<file path="src/rtl/countdown_seq_ctrl_if.sv">
// Front-panel / datapath bundle for the countdown sequencing controller.
interface countdown_seq_ctrl_if;
  logic       start;
  logic       pause;
  logic       clr;
  logic       borrow;
  logic [7:0] x;
  logic       cnt_en;
  logic       load;
  logic       alarm;
  logic       warn;
  logic [3:0] round_cnt;
  logic [2:0] state;

  // Panel/datapath side: drives buttons and count, observes controls.
  modport master (
    output start, pause, clr, borrow, x,
    input  cnt_en, load, alarm, warn, round_cnt, state
  );

  // Controller side.
  modport slave (
    input  start, pause, clr, borrow, x,
    output cnt_en, load, alarm, warn, round_cnt, state
  );
endinterface

</file>
<file path="src/rtl/countdown_seq_ctrl.sv">
// Sequencing controller: button edges -> load/cnt_en, round counting,
// timed end-of-sequence alarm and low-time warning.
module countdown_seq_ctrl #(
  parameter int unsigned ROUNDS       = 3,
  parameter int unsigned ALARM_CYCLES = 50000000,
  parameter logic [7:0]  WARN_VAL     = 8'h10
) (
  input logic                 clk,
  input logic                 rst_n,
  countdown_seq_ctrl_if.slave bus
);

  localparam int unsigned TIMER_W = (ALARM_CYCLES > 1) ? $clog2(ALARM_CYCLES) : 1;
  localparam int unsigned RC_W    = 4;

  typedef enum logic [2:0] {
    ST_IDLE  = 3'd0,
    ST_LOAD  = 3'd1,
    ST_RUN   = 3'd2,
    ST_PAUSE = 3'd3,
    ST_ALARM = 3'd4
  } state_e;

  state_e             state_q, state_d;
  logic [RC_W-1:0]    round_q, round_d;
  logic [TIMER_W-1:0] timer_q, timer_d;
  logic               start_prev_q, pause_prev_q, clr_prev_q, borrow_prev_q;
  logic               load_q, cnt_en_q, alarm_q, warn_q;
  logic               warn_d;

  logic start_ev, pause_ev, clr_ev, borrow_ev;

  assign start_ev  = bus.start  & ~start_prev_q;
  assign pause_ev  = bus.pause  & ~pause_prev_q;
  assign clr_ev    = bus.clr    & ~clr_prev_q;
  assign borrow_ev = bus.borrow & ~borrow_prev_q;

  // Next-state, round count and alarm timer; priority clr > borrow > pause > start.
  always_comb begin
    state_d = state_q;
    round_d = round_q;
    timer_d = timer_q;
    warn_d  = (state_q == ST_RUN) && (bus.x <= WARN_VAL);
    if (clr_ev && (state_q != ST_IDLE)) begin
      state_d = ST_IDLE;
      round_d = '0;
    end else begin
      case (state_q)
        ST_IDLE: begin
          if (start_ev && !clr_ev) begin
            state_d = ST_LOAD;
            round_d = '0;
          end
        end
        ST_LOAD: state_d = ST_RUN;
        ST_RUN: begin
          if (borrow_ev) begin
            if ((5'(round_q) + 5'd1) == 5'(ROUNDS)) begin
              state_d = ST_ALARM;
              round_d = RC_W'(ROUNDS);
              timer_d = TIMER_W'(ALARM_CYCLES - 1);
            end else begin
              state_d = ST_LOAD;
              round_d = round_q + RC_W'(1);
            end
          end else if (pause_ev) begin
            state_d = ST_PAUSE;
          end
        end
        ST_PAUSE: begin
          if (start_ev) state_d = ST_RUN;
        end
        ST_ALARM: begin
          if ((timer_q == '0) || start_ev) begin
            state_d = ST_IDLE;
          end else begin
            timer_d = timer_q - TIMER_W'(1);
          end
        end
        default: begin
          state_d = ST_IDLE;
          round_d = '0;
          warn_d  = 1'b0;
        end
      endcase
    end
  end

  // State, history and registered Moore outputs (decoded from next state).
  always_ff @(posedge clk or negedge rst_n) begin
    if (!rst_n) begin
      state_q       <= ST_IDLE;
      round_q       <= '0;
      timer_q       <= '0;
      start_prev_q  <= 1'b0;
      pause_prev_q  <= 1'b0;
      clr_prev_q    <= 1'b0;
      borrow_prev_q <= 1'b0;
      load_q        <= 1'b0;
      cnt_en_q      <= 1'b0;
      alarm_q       <= 1'b0;
      warn_q        <= 1'b0;
    end else begin
      state_q       <= state_d;
      round_q       <= round_d;
      timer_q       <= timer_d;
      start_prev_q  <= bus.start;
      pause_prev_q  <= bus.pause;
      clr_prev_q    <= bus.clr;
      borrow_prev_q <= bus.borrow;
      load_q        <= (state_d == ST_LOAD);
      cnt_en_q      <= (state_d == ST_RUN);
      alarm_q       <= (state_d == ST_ALARM);
      warn_q        <= warn_d;
    end
  end

  assign bus.load      = load_q;
  assign bus.cnt_en    = cnt_en_q;
  assign bus.alarm     = alarm_q;
  assign bus.warn      = warn_q;
  assign bus.round_cnt = round_q;
  assign bus.state     = state_q;

endmodule

</file>
<file path="src/flat_wrapper.sv">
// flat-port wrapper written by rule: the top's interface ports become plain ports
module countdown_seq_ctrl_flat 
#(
  parameter int unsigned ROUNDS       = 3,
  parameter int unsigned ALARM_CYCLES = 50000000,
  parameter logic [7:0]  WARN_VAL     = 8'h10
)
  (clk, rst_n, bus_start, bus_pause, bus_clr, bus_borrow, bus_x, bus_cnt_en, bus_load, bus_alarm, bus_warn, bus_round_cnt, bus_state);
  countdown_seq_ctrl_if bus_i ();
  input logic clk;
  input logic rst_n;
  input wire logic [$bits(bus_i.start)-1:0] bus_start;
  input wire logic [$bits(bus_i.pause)-1:0] bus_pause;
  input wire logic [$bits(bus_i.clr)-1:0] bus_clr;
  input wire logic [$bits(bus_i.borrow)-1:0] bus_borrow;
  input wire logic [$bits(bus_i.x)-1:0] bus_x;
  output wire logic [$bits(bus_i.cnt_en)-1:0] bus_cnt_en;
  output wire logic [$bits(bus_i.load)-1:0] bus_load;
  output wire logic [$bits(bus_i.alarm)-1:0] bus_alarm;
  output wire logic [$bits(bus_i.warn)-1:0] bus_warn;
  output wire logic [$bits(bus_i.round_cnt)-1:0] bus_round_cnt;
  output wire logic [$bits(bus_i.state)-1:0] bus_state;
  assign bus_i.start = bus_start;
  assign bus_i.pause = bus_pause;
  assign bus_i.clr = bus_clr;
  assign bus_i.borrow = bus_borrow;
  assign bus_i.x = bus_x;
  assign bus_cnt_en = bus_i.cnt_en;
  assign bus_load = bus_i.load;
  assign bus_alarm = bus_i.alarm;
  assign bus_warn = bus_i.warn;
  assign bus_round_cnt = bus_i.round_cnt;
  assign bus_state = bus_i.state;
  countdown_seq_ctrl #(.ROUNDS(ROUNDS), .ALARM_CYCLES(ALARM_CYCLES), .WARN_VAL(WARN_VAL)) u_core (.clk(clk), .rst_n(rst_n), .bus(bus_i));
endmodule
</file>
<file path="config.mk">
export PLATFORM = ihp-sg13g2
export DESIGN_NAME = countdown_seq_ctrl_flat
export DESIGN_NICKNAME = d
export VERILOG_FILES = /design/src/rtl/countdown_seq_ctrl_if.sv /design/src/rtl/countdown_seq_ctrl.sv /design/src/flat_wrapper.sv
export SDC_FILE = /design/constraint.sdc
export NUM_CORES = 1
export LEC_CHECK = 0
export ABC_AREA = 0
export BUFFER_PORTS_ARGS = -buffer_cell sg13g2_buf_2
export CAP_MARGIN = 5
export CORE_MARGIN = 20
export CORE_UTILIZATION = 58
export CTS_CLUSTER_SIZE = 8
export DETAILED_ROUTE_END_ITERATION = 7
export GPL_TIMING_DRIVEN = 0
export PLACE_DENSITY_LB_ADDON = 0.2
export SKIP_LAST_GASP = 1
export SYNTH_ARGS = -nofsm -noshare
export SYNTH_HDL_FRONTEND = slang
export SYNTH_SLANG_ARGS = --single-unit
</file>
<file path="constraint.sdc">
create_clock -name clk -period 1.7 [get_ports clk]
set_input_delay 0.17 -clock clk [delete_from_list [all_inputs] [get_ports clk]]
set_output_delay 0.17 -clock clk [all_outputs]
set_load 0.05 [all_outputs]
</file>
==> flow_summary.toml, run 1 <==
[status]
outcome = "finished, final reports clean"

[setup_path]
cp-start-kind = "flip-flop"
crit_path_end_kind = "flip-flop"
slowest_delay_ns = 0.27
critical_path_arrival_ns = 1.78
path_cells = "nor4_2 -> and4_1 -> a21o_1 -> buf_2 -> buf_4 -> buf_1 -> a22oi_1 -> mux2_1"
path_max_fanout = 8
crit_buf_inv = 3
critPathKind = "reg -> reg"
worstPathRequired_ns = 1.80
crit_slowest_cell = "nor4_2"
path_delay_family = "simple AND/OR/NAND/NOR gates"

[finish]
seqCellArea_um2 = 1960
multiInputGateArea_um2 = 1780
num-fill-cells = 334
drive_gt1_frac = 0.179
fin_nets = 317
area_growth_pct = 14.9
diodes = 0
postLayoutCoreUtil = 0.696

[sta]
whs_ns = 0.0390
final_hold_viol_count = 0
setup_viol = 0
finalSetupTns_ns = 0
period_minus_slack_ns = 1.68
final_max_slew_viol_count = 0
fin_ws_ns = 0.0206
skew_ns = 0.00620
tightestPinTransition_ns = 0.270
fin_crit_sh = 0.988
max_freq_ghz = 0.595
drv_fanout = 0
slew_headroom = 0.892

[power_and_ir_drop]
ir_drop_v = 0.00536
p_leak_nw = 145
p_total_w = 0.00290
power_density_nw_per_um2 = 639

[global_route]
grt_usage = 0.0697
grt_pass1_wl_um = 12000
antenna_found_initial = 0
grt_overflow = 0
grt_max_degree = 9
first_global_vias = 1908

[detailed_routing]
vias = 2056
first_pass_iters = 4
drcViolationCount = 0
postRouteAntennaNets = 0
wirelength_um = 7490
via_per_inst = 6.83
drt_iter0_markers = 84
post_drt_wl_per_cell_um = 24.9

[synthesis]
syn_area_um2 = 3950
synth_area_per_cell_um2 = 16.6
synth-seq-cells = 40
synthCells = 238
ys_warn_count = 1
synth.net_count = 252
synth_ff_type = "dfrbpq_1"
synth_cell_types = 35
yosysSeqAreaShare = 0.496

[die]
die_height_um = 123
tapCellCount = 0
fp.dieW_um = 123
ioPinCount = 25
start_util = 0.606
fp.dieArea_um2 = 15000
rows = 21
core-area_um2 = 6520

[clock_network]
cts_htree_levels = 3
insertion_delay_ns = 0.22
hold_buffers = 0
clock-root-buffer = "buf_4"
numCtsBuffers = 9
cts_tree = "built"
clkTransAtPathRegs_ns = 0.04
cts_sinks = 40
clock_path_buffers = 2

[flow_run]
max_cap_viol_count = 0

[placed_design]
routabilityCongestion = 0.476
portBuffers = 24
dp_hpwl_um = 5510
preCtsSetupSlack_ns = -0.134

[min_path]
min_path_type = "in -> reg"
[worst paths after layout]
check | end | depth (start not counted) | startpoint | slack, ns
min reg2reg | u_core.timer_q[16] | 2 | u_core.timer_q[16] | 0.31
max reg2reg | u_core.timer_q[19] | 8 | u_core.timer_q[3] | 0.02
max in group asynchronous | u_core.timer_q[0] | 4 | rst_n | 0.81
min in group asynchronous | u_core.timer_q[20] | 2 | rst_n | 0.31
max | u_core.timer_q[19] | 8 | u_core.timer_q[3] | 0.02
min | u_core.pause_prev_q | 1 | bus_pause | 0.04
[synth_stat cells, types with 8 or more instances]
cell type	n	area, um2
a21o_1	10	127
a221oi_1	9	131
a22oi_1	13	141
dfrbpq_1	40	1960
inv_1	18	98.0
nand2_1	9	65.3
nand2b_1	9	81.6
nand3_1	9	81.6
nor2_1	11	79.8
nor3_1	8	72.6
o21ai_1	30	272
[report_power, final]
part	internal [W]	total (W)	switching, W
combinational	0.000267	0.000620	0.000353
sequential	0.00168	0.00188	0.000206
clock	0.000194	0.000396	0.000202
[routing by layer]
layer | track usage | vias to the layer above | wire length (um)
Metal5 | 0 | - | 13
Metal4 | 0.00155 | 3 | 616
Metal3 | 0.112 | 114 | 3300
Metal2 | 0.173 | 906 | 3560
Metal1 | - | 1033 | -
[layout by cell type, fill, tap and decap left out, types with 4 or more instances in the layout]
cell type / count
nor4_2: 4
nor4_1: 6
buf_2: 29
nand3_1: 9
buf_4: 11
nand2_1: 9
nor3_1: 7
a21o_1: 10
o21ai_1: 30
a21oi_1: 7
a221oi_1: 9
nand2b_1: 9
nor2_1: 11
buf_1: 33
nand4_1: 5
or2_1: 5
or4_1: 5
dfrbpq_1: 40
nor2b_1: 7
a22oi_1: 13
and2_1: 6
inv_1: 18
[final cells by class]
cell class / instances / share of cell area
Buffer: 11 / 0.0256
Clock buffer: 9 / 0.0288
Inverter: 19 / 0.0240
Multi-Input combinational cell: 168 / 0.393
Sequential cell: 40 / 0.432
Timing Repair Buffer: 54 / 0.0968
[logic make-up (layout without fill, tap and decap cells)]
family,after synthesis,after routing,share of synthesized area
buffers and inverters,30,93,0.0570
AOI/OAI and AO/OA,70,70,0.190
muxes,3,3,0.0142
and+or+nand+nor,95,95,0.243
DFF,40,40,0.496
[state kept, by name, summed over array words and instances (netlist names)]
register and count:
u_core.bus.warn 1, u_core.bus.alarm 1, u_core.bus.round_cnt 4, u_core.bus.state 2, u_core.clr_prev_q 1, u_core.bus.load 1
u_core.start_prev_q 1, u_core.pause_prev_q 1, u_core.borrow_prev_q 1, u_core.timer_q 26, u_core.bus.cnt_en 1
[timing repair]
action,CTS,global route
setup buffers,3,13
pin swaps,1,4
gates resized for setup,1,1
endpoints found under the setup margin,8,11
[through the flow]
stage               std cells  area (um2)
global route              301        4540
finish                    301        4540
detailed placement        276        4270
floorplan                 238        3950
CTS                       288        4430
global placement          262        4170
(Power assumes the default switching activity.)
==> run 2: changes to the inputs <==
--- a/config.mk
+++ b/config.mk
@@ -5,7 +5,7 @@
 export SDC_FILE = /design/constraint.sdc
 export NUM_CORES = 1
 export LEC_CHECK = 0
-export ABC_AREA = 0
+export ABC_AREA = 1
 export BUFFER_PORTS_ARGS = -buffer_cell sg13g2_buf_2
 export CAP_MARGIN = 5
 export CORE_MARGIN = 20
==> run 2 against run 1 <==
Critical endpoint is now u_core.timer_q[1]; sequential power decreased by 3%; synthesized cell count increased by 19%; clock skew decreased by 0.0017 ns; the run now ends with negative setup slack unresolved; cell area increased by 11%; worst setup slack got worse by 0.23 ns; largest power group unchanged; die area unchanged; routed wire length increased by 13%.
==> flow_summary.toml, run 2 <==
[die]
rows = 21
start_util = 0.606
fp.dieW_um = 123
die_height_um = 123
fp.dieArea_um2 = 15000
core-area_um2 = 6520
tapCellCount = 0
ioPinCount = 25

[power_and_ir_drop]
seqPwrFrac = 0.569
p_int_w = 0.00225
pwr-share-clk = 0.125
p_switching_w = 0.000972
comb_power_share = 0.306
ir_drop_v = 0.00627
power_density_nw_per_um2 = 642
p_leak_nw = 131
switching_share = 0.302

[sta]
tightestPinTransition_ns = 0.318
period_minus_slack_ns = 1.91
finalSetupTns_ns = -5.12
fin_ws_ns = -0.210
rsz0062_at_grt = "true"
setup_viol = 27
whs_ns = 0.0405
fin_crit_sh = 1.12
final_hold_viol_count = 0
skew_ns = 0.00449
final_max_slew_viol_count = 0
drv_fanout = 0
slew_headroom = 0.873
max_freq_ghz = 0.524

[placed_design]
placed_area_um2 = 4300
dp_hpwl_um = 5470
preCtsSetupSlack_ns = -0.702
routabilityCongestion = 0.525
portBuffers = 24

[setup_path]
path_cells = "nor2_2 -> nand4_1 -> nor3_2 -> buf_2 -> nand4_1 -> nor3_2 -> nand3_1 -> nand3_1 -> buf_8 -> nand2_2 -> buf_8 -> buf_16 -> buf_16 -> nand2_2 -> nand2_2"
rr_startpoint = "u_core.timer_q[0]"
path_max_fanout = 8
crit_buf_inv = 5
critical_path_arrival_ns = 2.02
worstPathRequired_ns = 1.81
crit_path_end_kind = "flip-flop"
path_depth = 15
setup.worst_path.end = "u_core.timer_q[1]"
critPathKind = "reg -> reg"
slowest_delay_ns = 0.19
path_delay_family = "simple AND/OR/NAND/NOR gates"
ff2ff_path_depth = 15
r2r-end = "u_core.timer_q[1]"
cp-start-kind = "flip-flop"
cpMostUsedCell = "nand2_2"
startpoint = "u_core.timer_q[0]"
crit_slowest_cell = "dfrbpq_2"
ff2ff_setup_slack_ns = -0.21

[synthesis]
synth_cell_types = 24
synth-seq-cells = 40
ys_warn_count = 1
synth_top_area_cell = "dfrbpq_1"
synth_ff_type = "dfrbpq_1"
synth.net_count = 298
synthTopCellsByArea = "dfrbpq_1 50%, nand2_1 16%, nand3_1 9.2%, a21oi_1 3.9%, nor2_1 3.7%"
synth_area_per_cell_um2 = 13.9
syn_area_um2 = 3950
yosysMostFrequentCell = "nand2_1"
synth_top_area_frac = 0.496
synth_commonest_cells = "87 x nand2_1, 40 x dfrbpq_1, 40 x nand3_1"
synthCells = 284
yosysSeqAreaShare = 0.496

[global_route]
first_global_vias = 2187
grt_pass1_wl_um = 13000
grt_usage = 0.0747
grt_max_degree = 9
grt_overflow = 0
antenna_found_initial = 0

[clock_network]
insertion_delay_ns = 0.22
cts_htree_levels = 3
numCtsBuffers = 9
hold_buffers = 0
clkTransAtPathRegs_ns = 0.04
cts_sinks = 40
clock_path_buffers = 2
cts_tree = "built"
clock-root-buffer = "buf_4"

[finish]
drive_gt1_frac = 0.260
largest-register = "u_core.timer_q"
area_growth_pct = 27.0
fin_nets = 381
seqCellArea_um2 = 1970
layout_common_cells = "53 x nand2_1, 43 x buf_1, 40 x nand3_1"
num-fill-cells = 277
postLayoutCoreUtil = 0.769
largest_register_ff_count = 26
multiInputGateArea_um2 = 1880
diodes = 0
final_area_um2 = 5010
mostFrequentLayoutCell = "nand2_1"

[detailed_routing]
first_pass_iters = 4
wirelength_um = 8430
drcViolationCount = 0
via_per_inst = 6.13
postRouteAntennaNets = 0
vias = 2237
post_drt_wl_per_cell_um = 23.1
drt_iter0_markers = 90

[status]
outcome = "complete, but fails checks"
violations = "negative setup slack"

[flow_run]
max_cap_viol_count = 0

[min_path]
min_path_type = "in -> reg"
-- run 2: cell count changes after synthesis, sizes merged, moves of 10 or more --
cell	change
nand2	+79
nand3	+31
o21ai	-26
a22oi	-12
a21o	-10
-- run 2: timing repair --
item	CTS	global route
setup buffers	35	10
setup endpoints to repair	27	27
resized for setup	48	22
pin swaps	7	5
-- run 2: through the flow --
stage / power, W / std cells
2_1_floorplan: 0.00240 / 284
3_3_place_gp: 0.00260 / 308
3_5_place_dp: 0.00263 / 326
4_1_cts: 0.00314 / 363
5_1_grt: 0.00339 / 365
6_report: 0.00322 / 365
-- run 2: logic make-up after synthesis --
group                  after synthesis  share of synthesized area
AND/OR/NAND/NOR                    186                      0.390
buffers and inverters               36                     0.0630
flip-flops                          40                      0.496
AO/OA/AOI/OAI                       22                     0.0510
-- run 2: worst min path at each step --
stage / from / slack, ns / depth (start not counted) / to
finish: bus_pause / 0.04 / 1 / u_core.pause_prev_q
global route: bus_pause / 0.02 / 1 / u_core.pause_prev_q
CTS: bus_pause / 0.03 / 1 / u_core.pause_prev_q
detailed placement: bus_pause / 0.27 / 1 / u_core.pause_prev_q
global placement: bus_borrow / 0.27 / 1 / u_core.borrow_prev_q
floorplan: bus_borrow / 0.20 / 0 / u_core.borrow_prev_q
-- run 2: worst register-to-register path, stage by stage, from the launching register on --
cell      delay, ns
dfrbpq_2       0.19
nor2_2         0.09
nand4_1        0.17
nor3_2         0.11
buf_2          0.11
nand4_1        0.18
nor3_2         0.16
nand3_1        0.17
nand3_1        0.12
buf_8          0.11
nand2_2        0.06
buf_8          0.10
buf_16         0.08
buf_16         0.08
nand2_2        0.03
nand2_2        0.04
-- run 2: layer usage --
metal / track usage / wire length, um / vias up
Metal4: 0.00433 / 549 / 2
Metal5: 0 / 5 / -
Metal1: - / - / 1114
Metal2: 0.190 / 4340 / 1017
Metal3: 0.114 / 3540 / 104
-- run 2: layout make-up --
| cell class | instances | share of cell area |
|---|---|---|
| timing repair buffer | 73 | 0.149 |
| multi-input combinational | 208 | 0.375 |
| clock buffer | 9 | 0.0261 |
| sequential | 40 | 0.393 |
| inverter | 26 | 0.0282 |
| buffer | 9 | 0.0290 |
-- run 2: power by group through the flow --
stage | combinational [W] | sequential [W] | clock [W]
2_1_floorplan | 0.000482 | 0.00192 | 0
3_3_place_gp | 0.000772 | 0.00182 | 0
3_5_place_dp | 0.000804 | 0.00183 | 0
4_1_cts | 0.000915 | 0.00181 | 0.000408
5_1_grt | 0.00109 | 0.00186 | 0.000447
6_report | 0.000986 | 0.00183 | 0.000403
==> run 3: changes to the inputs <==
--- a/config.mk
+++ b/config.mk
@@ -8,8 +8,9 @@
 export ABC_AREA = 1
 export BUFFER_PORTS_ARGS = -buffer_cell sg13g2_buf_2
 export CAP_MARGIN = 5
-export CORE_MARGIN = 20
+export CORE_MARGIN = 22
 export CORE_UTILIZATION = 58
+export CTS_BUF_LIST = sg13g2_buf_16
 export CTS_CLUSTER_SIZE = 8
 export DETAILED_ROUTE_END_ITERATION = 7
 export GPL_TIMING_DRIVEN = 0
==> run 3 against run 2 <==
The run still ends with negative setup slack unresolved; cell area up 8.6%; non-clock buffer count up 16; sequential power about the same; combinational power up 12%; largest power group unchanged; largest cell class unchanged; fmax up 6.5%; utilization up 6.6 points; routed wire length up 19%; sequential share of layout area down 3.0 points; global-route usage up 0.21 points; die area up 6.6%; critical path depth down 1; clock-buffer cell count unchanged.
==> flow_summary.toml, run 3 (same netlist as run 2, synthesis figures left out) <==
[global_route]
antenna_found_initial = 0
grt_usage = 0.0768
grt_pass1_wl_um = 13700
grt_max_degree = 9
grt_overflow = 0
first_global_vias = 2218

[status]
violations = "negative setup slack"
outcome = "complete, but fails checks"

[clock_network]
insertion_delay_ns = 0.16
clock_path_buffers = 2
clkTransAtPathRegs_ns = 0.02
numCtsBuffers = 9
hold_buffers = 0
cts_sinks = 40
clock-root-buffer = "buf_16"
cts_tree = "built"
cts_htree_levels = 3

[die]
fp.dieArea_um2 = 16000
rows = 21
core-area_um2 = 6520
tapCellCount = 0
ioPinCount = 25
start_util = 0.606
die_height_um = 127
fp.dieW_um = 127

[setup_path]
path_cells = "nor3_2 -> nand2b_1 -> nor3_2 -> nand4_1 -> nor3_2 -> nand3_1 -> nand3_1 -> buf_8 -> nand2_2 -> buf_8 -> buf_16 -> buf_16 -> nand2_2 -> nand2_1"
crit_buf_inv = 4
slowest_delay_ns = 0.19
cpMostUsedCell = "nor3_2"
critPathKind = "reg -> reg"
crit_path_end_kind = "flip-flop"
worstPathRequired_ns = 1.73
path_delay_family = "simple AND/OR/NAND/NOR gates"
crit_slowest_cell = "dfrbpq_2"
critical_path_arrival_ns = 1.83
path_max_fanout = 8
cp-start-kind = "flip-flop"

[power_and_ir_drop]
p_int_w = 0.00287
p_switching_w = 0.00115
seqPwrFrac = 0.459
p_leak_nw = 119
ir_drop_v = 0.0103
pwr-share-clk = 0.268
comb_power_share = 0.273
switching_share = 0.285
power_density_nw_per_um2 = 739

[sta]
fin_crit_sh = 1.06
fin_ws_ns = -0.0942
slew_headroom = 0.838
final_max_slew_viol_count = 0
tightestPinTransition_ns = 0.406
skew_ns = 0.00580
drv_fanout = 0
period_minus_slack_ns = 1.79
setup_viol = 22
max_freq_ghz = 0.557
final_hold_viol_count = 0
rsz0062_at_grt = "true"

[detailed_routing]
vias = 2408
dr.max_layer_used = "Metal5"
post_drt_wl_per_cell_um = 26.3
drcViolationCount = 0
first_pass_iters = 4
route.metal3.wl_um = 3780
drt_iter0_markers = 207
wl_metal2_um = 5170
wirelength_um = 10000
route.metal4.wl_um = 1080
postRouteAntennaNets = 0
via_per_inst = 6.32

[min_path]
min_path_type = "in -> reg"

[placed_design]
preCtsSetupSlack_ns = -0.663
portBuffers = 24
dp.cells = 326
dp_hpwl_um = 5550
routabilityCongestion = 0.507

[flow_run]
max_cap_viol_count = 0

[finish]
seqCellArea_um2 = 1970
drive_gt1_frac = 0.252
area_growth_pct = 37.9
diodes = 0
largest-register = "u_core.timer_q"
num-fill-cells = 235
fin_nets = 397
largest_register_ff_count = 26
finalNonFillerCells = 381
mostFrequentLayoutCell = "buf_1"
multiInputGateArea_um2 = 1870
layout_common_cells = "60 x buf_1, 56 x nand2_1, 40 x nand3_1"
-- run 3: power groups by stage --
| stage | clock [W] | combinational (W) | sequential (W) |
|---|---|---|---|
| after global routing | 0.00111 | 0.00120 | 0.00186 |
| after floorplan | 0 | 0.000482 | 0.00192 |
| after detailed placement | 0 | 0.000808 | 0.00183 |
| final | 0.00108 | 0.00110 | 0.00185 |
| after CTS | 0.00107 | 0.000983 | 0.00183 |
| after global placement | 0 | 0.000772 | 0.00182 |
-- run 3: path summary, 6_finish.rpt --
| path | startpoint | end | slack (ns) | depth (start not counted) |
|---|---|---|---|---|
| max in group asynchronous | rst_n | u_core.timer_q[4] | 0.79 | 4 |
| min in group asynchronous | rst_n | u_core.timer_q[23] | 0.33 | 2 |
| worst max register to register | u_core.timer_q[8] | u_core.timer_q[1] | -0.09 | 14 |
| worst min-delay path | bus_borrow | u_core.borrow_prev_q | 0.10 | 1 |
| worst min register to register | u_core.timer_q[15] | u_core.timer_q[15] | 0.31 | 2 |
| worst max-delay path | u_core.timer_q[8] | u_core.timer_q[1] | -0.09 | 14 |
-- run 3: routing by layer --
| metal | vias to the layer above | track usage |
|---|---|---|
| Metal1 | 1147 | - |
| Metal2 | 1087 | 0.205 |
| Metal3 | 170 | 0.106 |
| Metal4 | 4 | 0.0101 |
| Metal5 | - | 0 |
-- run 3: final cells by class --
cell class / count / area share
Buffer: 9 / 0.0293
Timing Repair Buffer: 89 / 0.163
Multi-Input combinational cell: 208 / 0.344
Clock buffer: 9 / 0.0750
Inverter: 26 / 0.0270
Sequential cell: 40 / 0.362
-- run 3: through the flow --
stage          power, W  instance area (um2)  hold WS [ns]   util  TNS, ns
6_report        0.00402                 5440         0.104  0.835    -1.49
3_5_place_dp    0.00264                 4300         0.270  0.659   -15.01
2_1_floorplan   0.00240                 3950         0.202      -        0
4_1_cts         0.00389                 5190        0.0952  0.797  -0.0180
3_3_place_gp    0.00259                 4170         0.267  0.639    -5.34
5_1_grt         0.00417                 5440        0.0839  0.835    -3.77
-- run 3: what timing repair did --
action | in CTS | in global routing
resized for setup | 25 | 50
pin swaps | 8 | 8
setup endpoints to repair | 27 | 27
setup buffers | 58 | 9
